$ cat src/rtl/alu_pkg.sv
// Shared types and default sizing for the sequential ALU responder.
package alu_pkg;

    localparam int ALU_WIDTH = 4;
    localparam int ALU_N     = 4;
    localparam int W         = ALU_WIDTH * ALU_N;

    typedef enum logic [2:0] {
        OP_ADD    = 3'd0,
        OP_SUB    = 3'd1,
        OP_MUL    = 3'd2,
        OP_CMP    = 3'd3,
        OP_AND    = 3'd4,
        OP_OR     = 3'd5,
        OP_XOR    = 3'd6,
        OP_PASS_A = 3'd7
    } alu_op_e;

    typedef enum logic [1:0] {
        IDLE = 2'd0,
        MUL  = 2'd1,
        DONE = 2'd2
    } state_e;

endpackage

$ cat src/rtl/alu_shift_add_mul.sv
// Iterative shift-add multiplier: one multiplier bit per cycle, LSB first.
module alu_shift_add_mul #(
    parameter int W = 16
) (
    input  logic           clk,
    input  logic           arst,
    input  logic           start,
    input  logic [W-1:0]   a,
    input  logic [W-1:0]   b,
    output logic           done,
    output logic [2*W-1:0] product
);

    localparam int CW = $clog2(W);

    logic           busy_q, busy_d;
    logic [CW-1:0]  cnt_q, cnt_d;
    logic [W-1:0]   mcand_q, mcand_d;
    logic [2*W-1:0] prod_q, prod_d;
    logic [W:0]     sum;

    // Upper half accumulates partial sums; lower half shifts the multiplier out.
    always_comb begin
        busy_d  = busy_q;
        cnt_d   = cnt_q;
        mcand_d = mcand_q;
        prod_d  = prod_q;
        done    = 1'b0;
        sum     = {1'b0, prod_q[2*W-1:W]} + {1'b0, mcand_q & {W{prod_q[0]}}};
        if (start) begin
            busy_d  = 1'b1;
            cnt_d   = CW'(W - 1);
            mcand_d = a;
            prod_d  = {{W{1'b0}}, b};
        end else if (busy_q) begin
            prod_d = {sum, prod_q[W-1:1]};
            cnt_d  = cnt_q - 1'b1;
            if (cnt_q == '0) begin
                done   = 1'b1;
                busy_d = 1'b0;
            end
        end
    end

    // Product is presented on the edge that retires the last bit.
    assign product = prod_d;

    always_ff @(posedge clk) begin
        if (arst) begin
            busy_q  <= 1'b0;
            cnt_q   <= '0;
            mcand_q <= '0;
            prod_q  <= '0;
        end else begin
            busy_q  <= busy_d;
            cnt_q   <= cnt_d;
            mcand_q <= mcand_d;
            prod_q  <= prod_d;
        end
    end

endmodule

$ cat src/rtl/alu_seq_responder.sv
// Handshaked ALU responder: single-cycle ops plus an iterative multiply,
// result registered and flagged with a one-cycle out_valid strobe.
module alu_seq_responder
    import alu_pkg::*;
#(
    parameter int WIDTH = ALU_WIDTH,
    parameter int N_ALU = ALU_N
) (
    input  logic                       clk,
    input  logic                       arst,
    input  logic                       enable,
    input  logic [2:0]                 select,
    input  logic [WIDTH*N_ALU-1:0]     a,
    input  logic [WIDTH*N_ALU-1:0]     b,
    output logic                       ready,
    output logic                       out_valid,
    output logic [2*WIDTH*N_ALU-1:0]   out,
    output logic                       carry_out,
    output logic                       a_greater,
    output logic                       a_equal,
    output logic                       a_less
);

    localparam int OW = WIDTH * N_ALU;

    state_e          state_q, state_d;
    logic [OW-1:0]   a_q, a_d, b_q, b_d;
    logic [2*OW-1:0] out_q, out_d;
    logic            carry_q, carry_d;
    logic            gt_q, gt_d, eq_q, eq_d, lt_q, lt_d;

    alu_op_e         op;
    logic            accept;
    logic [OW:0]     add_s;
    logic            mul_done;
    logic [2*OW-1:0] mul_prod;

    assign op     = alu_op_e'(select);
    assign accept = enable && (state_q == IDLE);
    assign add_s  = {1'b0, a} + {1'b0, b};

    alu_shift_add_mul #(
        .W(OW)
    ) u_mul (
        .clk     (clk),
        .arst    (arst),
        .start   (accept && (op == OP_MUL)),
        .a       (a),
        .b       (b),
        .done    (mul_done),
        .product (mul_prod)
    );

    // Results and flags only move on entry to DONE, so they hold in between.
    always_comb begin
        state_d = state_q;
        a_d     = a_q;
        b_d     = b_q;
        out_d   = out_q;
        carry_d = carry_q;
        gt_d    = gt_q;
        eq_d    = eq_q;
        lt_d    = lt_q;
        unique case (state_q)
            IDLE: begin
                if (accept) begin
                    a_d = a;
                    b_d = b;
                    if (op == OP_MUL) begin
                        state_d = MUL;
                    end else begin
                        state_d = DONE;
                        out_d   = '0;
                        carry_d = 1'b0;
                        gt_d    = a > b;
                        eq_d    = a == b;
                        lt_d    = a < b;
                        unique case (op)
                            OP_ADD: begin
                                out_d[OW:0] = add_s;
                                carry_d     = add_s[OW];
                            end
                            OP_SUB: begin
                                out_d[OW-1:0] = a - b;
                                carry_d       = a < b;
                            end
                            OP_AND:    out_d[OW-1:0] = a & b;
                            OP_OR:     out_d[OW-1:0] = a | b;
                            OP_XOR:    out_d[OW-1:0] = a ^ b;
                            OP_PASS_A: out_d[OW-1:0] = a;
                            default:   out_d = '0;
                        endcase
                    end
                end
            end
            MUL: begin
                if (mul_done) begin
                    state_d = DONE;
                    out_d   = mul_prod;
                    carry_d = 1'b0;
                    gt_d    = a_q > b_q;
                    eq_d    = a_q == b_q;
                    lt_d    = a_q < b_q;
                end
            end
            DONE:    state_d = IDLE;
            default: state_d = IDLE;
        endcase
    end

    always_ff @(posedge clk) begin
        if (arst) begin
            state_q <= IDLE;
            a_q     <= '0;
            b_q     <= '0;
            out_q   <= '0;
            carry_q <= 1'b0;
            gt_q    <= 1'b0;
            eq_q    <= 1'b0;
            lt_q    <= 1'b0;
        end else begin
            state_q <= state_d;
            a_q     <= a_d;
            b_q     <= b_d;
            out_q   <= out_d;
            carry_q <= carry_d;
            gt_q    <= gt_d;
            eq_q    <= eq_d;
            lt_q    <= lt_d;
        end
    end

    assign ready     = (state_q == IDLE);
    assign out_valid = (state_q == DONE);
    assign out       = out_q;
    assign carry_out = carry_q;
    assign a_greater = gt_q;
    assign a_equal   = eq_q;
    assign a_less    = lt_q;

endmodule
$ cat config.mk
export PLATFORM = ihp-sg13g2
export DESIGN_NAME = alu_seq_responder
export DESIGN_NICKNAME = d
export VERILOG_FILES = /design/src/rtl/alu_pkg.sv /design/src/rtl/alu_shift_add_mul.sv /design/src/rtl/alu_seq_responder.sv
export SDC_FILE = /design/constraint.sdc
export NUM_CORES = 1
export LEC_CHECK = 0
export BUFFER_PORTS_ARGS = -buffer_cell sg13g2_buf_2
export CORE_MARGIN = 25
export CORE_UTILIZATION = 62
export CTS_CLUSTER_DIAMETER = 60
export DETAILED_ROUTE_END_ITERATION = 8
export GPL_TIMING_DRIVEN = 0
export PLACE_DENSITY_LB_ADDON = 0.12
export REMOVE_ABC_BUFFERS = 1
export SYNTH_ARGS = -nofsm -noshare
export SYNTH_HDL_FRONTEND = slang
export SYNTH_SLANG_ARGS = --single-unit
$ cat constraint.sdc
create_clock -name clk -period 2.1 [get_ports clk]
set_clock_uncertainty 0.2 [all_clocks]
set_input_delay 0.21 -clock clk [delete_from_list [all_inputs] [get_ports clk]]
set_output_delay 0.21 -clock clk [all_outputs]
set_load 0.05 [all_outputs]
==> results of run 1 <==
[registers in the layout (all words and copies together) (netlist names)]
| register | count |
|---|---|
| u_mul.cnt_q | 4 |
| out | 32 |
| u_mul.busy_q | 1 |
| state_q | 2 |
| b_q | 16 |
| carry_out | 1 |
| a_q | 16 |
| u_mul.mcand_q | 16 |
| u_mul.prod_q | 32 |
| a_equal | 1 |
| a_greater | 1 |
| a_less | 1 |
[what timing repair did]
action                                  in CTS  in global routing
pin swaps                                   20                 35
resized for setup                           49                 49
setup buffers                               30                 48
endpoints found under the setup margin      67                 45
hold buffers                                30                  7
endpoints found under the hold margin       43                  8
[kinds of logic (layout without fill, tap and decap cells)]
logic type / count (synthesis) / count (layout) / share of synthesized area
simple gates: 547 / 547 / 0.266
compound gates: 364 / 364 / 0.214
buf+inv: 168 / 414 / 0.0981
flops: 123 / 123 / 0.352
xor+xnor: 75 / 75 / 0.0636
mux: 6 / 6 / 0.00657
other cells: 1 / 123 / 0.000424
[how the worst min path moves through the flow]
stage	startpoint	endpoint	slack [ns]	cells after the start
after CTS	b[3]	b_q[3]	0.004	4
after floorplan	arst	a_q[0]	0.06	1
after detailed placement	out[30]	out[30]	0.08	2
after global routing	b[8]	b_q[8]	0.009	4
after global placement	out[20]	out[20]	0.07	2
final	arst	out[8]	0.01	3
[cell type report]
cell class / instances / area [um^2]
Multi-Input combinational cell: 992 / 9540
Clock buffer: 49 / 1500
Clock inverter: 5 / 27.2
Inverter: 46 / 265
Sequential cell: 123 / 6050
Timing Repair Buffer: 314 / 2960
Tie cell: 123 / 893
Fill cell: 1185 / 5680
[through the flow]
step | worst slack [ns] | instance area (um^2) | std cells | setup TNS [ns]
2_1_floorplan | -1.77 | 16600 | 1284 | -85.19
3_3_place_gp | -3.37 | 17300 | 1359 | -197.76
3_5_place_dp | -0.865 | 18200 | 1494 | -40.88
4_1_cts | 0.00277 | 20600 | 1602 | 0
5_1_grt | -0.206 | 21200 | 1652 | -1.48
6_report | -0.0639 | 21200 | 1652 | -0.226
[cell usage after synthesis (4+ instances only)]
cell and n:
inv_1 45, buf_1 75, or2_1 14, dfrbpq_1 123, nand2_1 207, nor4_1 6
a22oi_1 37, and2_1 28, a21oi_1 165, xnor2_1 40, nor2b_1 34, buf_4 11
mux2_1 4, nand3b_1 8, o21ai_1 102, a21o_1 20, nand3_1 30, buf_8 22
nor3_1 31, nand2b_1 26, nor2_1 124, and3_1 7, a221oi_1 39, buf_2 11
xor2_1 35, nand4_1 12
[where the power goes]
group	internal [mW]	total [mW]	switching [mW]
Combinational	0.356	0.941	0.585
Sequential	3.29	3.34	0.0486
Clock	2.26	3.19	0.929
[cell usage in the layout (no fill, tap or decap), types with 8 or more instances in the layout]
master         count
xnor2_1           40
inv_1             47
buf_1            158
buf_2            102
dfrbpq_2          12
buf_4             13
xor2_1            35
nand2b_1          26
nand3_1           30
or2_1             14
nand3b_1           8
nor2b_1           31
o21ai_1          102
buf_8             37
a22oi_1           37
nor2_2            11
tiehi            123
nor3_1            27
nor2_1           115
dlygate4sd3_1     37
a221oi_1          39
and2_1            27
buf_16            16
nand2_1          204
a21oi_1          160
a21o_1            20
nand4_1           12
dfrbpq_1         111
[metal layers]
metal / global-route usage / share of wire / wire length, um
Metal2: 0.306 / 0.48 / 21300
Metal3: 0.179 / 0.41 / 18200
Metal4: 0.00794 / 0.11 / 4780
Metal5: 0 / 0.000045 / 2
[tightest hold or removal path, cell delays in order]
cell and delay (ns):
buf_2 0.05, buf_1 0.18, nor3_1 0.09
==> out/results.ini, run 1 <==
[outcome]
status = complete, but fails checks
failed_checks = fanout limit, setup timing

[detailed_routing]
drcViolationCount = 0
dr.pass1.iters = 6
drtAntennaViolNets = 0
drt-initial-drc-count = 828
num_vias = 10523
viasPerCell = 6.37
routed_wl_um = 44300
wl_per_cell_um = 26.8

[placement]
dp_hpwl_um = 32400
io_buffers = 75
routabilityCongestion = 0.522

[job]
max_cap_violations = 0

[setup_path]
endpoint = out[30]
critPathMaxStageDelay_ns = 0.22
r2r_slack_ns = -0.06
path_class = reg -> reg
worstPathCellList = buf_8 -> or2_1 -> o21ai_1 -> a21o_1 -> a221oi_1 -> buf_1 -> nor3_2 -> a221oi_1 -> nor4_2 -> a21o_1 -> nand4_1 -> xnor2_1 -> o21ai_1
path_buf_inv = 2
crit_path_start = u_mul.prod_q[20]
r2r-end = out[30]
cp_slowest_cell = nor4_2
rr_startpoint = u_mul.prod_q[20]
cpLargestDelayFamily = simple AND/OR/NAND/NOR gates
cp_max_fo = 4
arrival_ns = 2.20
r2r_cells = 13
path_depth = 13
worst_setup_path_start_kind = flop
end_kind = flop
required_ns = 2.14

[clock_network]
ctsHtreeMaxLevel = 5
clk_pin_slew_ns = 0.02
clock_latency_ns = 0.38
cts_tree = built
cts_sinks = 123
clockBufferDepth = 3
cts-root-buf = buf_8
cts_inserted_buffers = 49

[power_and_ir_drop]
ir_drop_mv = 23.5
p_per_area_nw_per_um2 = 352
power_mw = 7.48
p_leak_nw = 492

[synthesis]
synth_cells = 1284
ys_seq_area_frac = 0.352
syn_area_per_cell_um2 = 13.3
synth_area_leaders = dfrbpq_1, nand2_1, a21oi_1
yosysUniqueCellTypes = 42
synth_top_area_share = 0.352
yosysTopAreaCell = dfrbpq_1
ys_ff_latch = 123
synthesis.area_um2 = 17100
ys_warn_count = 1
synth_ff_type = dfrbpq_1

[finish]
drive_gt1_frac = 0.137
finish.utilization = 0.789
nets = 1687
diodes = 0
layout-area-overhead-vs-synth_pct = 24.0

[sta]
period_minus_slack_ns = 2.16
setup_viol = 5
maxSlewViolCount = 0
fmax_mhz = 462
slew_headroom = 0.846
drv_fanout = 1
hold_ws_ns = 0.00976
worst_pin_slew_ns = 0.387
final.period_utilization = 1.03
setup_ws_ns = -0.0639
rsz0062_at_grt = true
hold_viol_final = 0

[floorplan]
die_h_um = 216
fp.dieW_um = 216
tap_cells = 0
ios = 76
start_util = 0.636
rows = 43
core_um2 = 26900
die_area_um2 = 46700

[global_route]
grt_pass1_wl_um = 66000
grt_overflow = 0
grtUsageTotal = 0.120
grt_max_degree = 17
antenna_found_initial = 0
grt_pass1_vias = 9752

[worst_hold_path]
holdCritPathClass = in -> reg

Note: power is estimated with default switching activity, not from simulation.
==> run 2: changes to the inputs <==
--- a/config.mk
+++ b/config.mk
@@ -12,7 +12,9 @@
 export DETAILED_ROUTE_END_ITERATION = 8
 export GPL_TIMING_DRIVEN = 0
 export PLACE_DENSITY_LB_ADDON = 0.12
+export RECOVER_POWER = 50
 export REMOVE_ABC_BUFFERS = 1
 export SYNTH_ARGS = -nofsm -noshare
 export SYNTH_HDL_FRONTEND = slang
+export SYNTH_HIERARCHICAL = 1
 export SYNTH_SLANG_ARGS = --single-unit
==> run 2 against run 1 <==
Synthesized area up 2.9%. Total power up 1.4%. Combinational power up 12%. First-iteration DRC count up 42%. Worst setup slack better by 0.073 ns. Sequential share of layout area down 1.9 points. Final cell count up 5.1%. The flow finishes with violations (fanout limit). Clock-buffer cell count unchanged.
==> out/results.ini, run 2 <==
[outcome]
status = complete, but fails checks
failed_checks = fanout limit

[detailed_routing]
viasPerCell = 6.60
dr.pass1.iters = 5
dr_wl_metal3_um = 19300
num_vias = 11467
wl_per_cell_um = 28.1
drt-initial-drc-count = 1174
drtAntennaViolNets = 0
drcViolationCount = 0
drt-metal2-wl_um = 22900
wl_metal4_um = 6230
routed_wl_um = 48700

[setup_path]
r2r_slack_ns = 0.009
worst_setup_path_start_kind = flop
crit_path_start = u_mul/prod_q[0]
rr_startpoint = u_mul/prod_q[0]
arrival_ns = 2.15
endpoint = out[30]
path_class = reg -> reg
r2r-end = out[30]
required_ns = 2.16
r2r_cells = 16
cp_max_fo = 8
end_kind = flop

[clock_network]
cts_sinks = 123
cts_inserted_buffers = 49
cts-root-buf = buf_8
cts_tree = built
clock_latency_ns = 0.37
clk_pin_slew_ns = 0.02
clockBufferDepth = 3
ctsHtreeMaxLevel = 5

[synthesis]
yosysTopAreaCell = dfrbpq_1
synth_ff_type = dfrbpq_1
synth_cells = 1338
ys_warn_count = 4
synth_area_leaders = dfrbpq_1, nand2_1, a21oi_1
synthTopCellsByCount = nand2_1, a21oi_1, dfrbpq_1, o21ai_1, nor2_1
syn_area_per_cell_um2 = 13.2
yosysMostFrequentCell = nand2_1
ys_ff_latch = 123
synth_top_area_share = 0.342
ys_seq_area_frac = 0.342
yosysUniqueCellTypes = 38
synthesis.area_um2 = 17600

[sta]
slew_headroom = 0.851
rsz0062_at_grt = true
period_minus_slack_ns = 2.09
hold_viol_final = 0
fmax_mhz = 478
hold_ws_ns = 0.0241
tns_ns = 0
maxSlewViolCount = 0
final.period_utilization = 0.996
drv_fanout = 1
worst_pin_slew_ns = 0.373
setup_viol = 0

[global_route]
grtUsagemetal4 = 0.0139
grt_pass1_vias = 10339
grtUsageTotal = 0.126
grt_most_used_layer = Metal2
gr-usage-metal2 = 0.325
grt_pass1_wl_um = 70400
grt_max_degree = 17
antenna_found_initial = 0
grt_overflow = 0
grt_use_metal3 = 0.182

[placement]
routabilityCongestion = 0.493
io_buffers = 75
dp_hpwl_um = 33100

[floorplan]
ios = 76
core_um2 = 27900
rows = 44
tap_cells = 0
start_util = 0.631
die_area_um2 = 47800
die_h_um = 219
fp.dieW_um = 219

[power_and_ir_drop]
ir_drop_mv = 7.40
p_per_area_nw_per_um2 = 335
p_leak_nw = 498

[finish]
fill_cells = 1155
nets = 1772
finish.utilization = 0.811
final_cell_mix = buf_1, nand2_1, a21oi_1
layout-area-overhead-vs-synth_pct = 28.6
drive_gt1_frac = 0.116
layout_commonest_cell = buf_1
diodes = 0

[worst_hold_path]
holdCritPathClass = in -> reg
hold_path_depth = 4

[job]
max_cap_violations = 0

-- run 2: cell count changes after synthesis, sizes merged, moves of 5 or more --
cell and delta:
nand2b +15, a21oi -21, nor3 +5, xor2 -16, nor4 +6, a221oi -9, o21ai +12, and2 +10
and3 +5, nor2 -17, mux2 +41, a22oi +16
-- run 2: kinds of logic after synthesis --
family,after synthesis,synth area share
xor+xnor,58,0.0478
mux,47,0.0484
flops,123,0.342
simple gates,571,0.271
other cells,2,0.000824
buf+inv,172,0.0812
compound gates,365,0.209
-- run 2: worst min path at each step --
stage               startpoint  endpoint  slack, ns
floorplan                 arst    a_q[0]       0.06
global placement        out[7]    out[7]       0.08
detailed placement      out[7]    out[7]       0.08
CTS                      a[12]   a_q[12]      0.001
global route             b[12]   b_q[12]      0.009
finish                   b[11]   b_q[11]       0.02
-- run 2: timing repair --
action	CTS	global route
pin swaps	19	52
gates resized for setup	88	71
hold buffers	27	0
endpoints found under the setup margin	88	78
endpoints found under the hold margin	45	0
setup buffers	63	46
-- run 2: power breakdown --
part           total (mW)  internal (mW)  switching (mW)
clock network        3.20           2.26           0.942
registers            3.33           3.28          0.0433
logic                1.05          0.418           0.629
-- run 2: layer usage --
layer | vias up | share of wire
Metal5 | - | 0.0058
Metal3 | 886 | 0.40
Metal2 | 5186 | 0.47
Metal1 | 5353 | -
Metal4 | 42 | 0.13
-- run 2: layout make-up --
cell class / instances / area [um^2] / area share
clock buffers: 49 / 1500 / 0.0664
clock inverters: 5 / 27.2 / 0.00120
inverters: 49 / 299 / 0.0132
multi-input cells: 1041 / 10300 / 0.457
flip-flops and latches: 123 / 6030 / 0.266
tie cells: 123 / 893 / 0.0394
repair buffers: 347 / 3560 / 0.157
-- run 2: worst max-delay path, stage by stage, from the launching register on --
cell and delay (ns):
dfrbpq_2 0.20, buf_8 0.09, buf_16 0.07, buf_16 0.07
a21oi_2 0.03, nor4_2 0.18, and3_2 0.20, nand3b_1 0.10
buf_4 0.11, a221oi_1 0.18, buf_1 0.11, nand2b_1 0.07
a221oi_1 0.09, nor3_2 0.10, nor2_1 0.05, a22oi_1 0.08
inv_1 0.04
-- run 2: metrics by stage --
| stage | cells | setup slack [ns] | area, um^2 | total power [mW] |
|---|---|---|---|---|
| 2_1_floorplan | 1336 | -2.77 | 17300 | 3.86 |
| 3_3_place_gp | 1411 | -5.45 | 18000 | 4.12 |
| 3_5_place_dp | 1564 | -2.34 | 19100 | 4.20 |
| 4_1_cts | 1700 | -0.0292 | 22100 | 7.47 |
| 5_1_grt | 1737 | -0.0986 | 22700 | 7.81 |
| 6_report | 1737 | 0.00905 | 22700 | 7.58 |
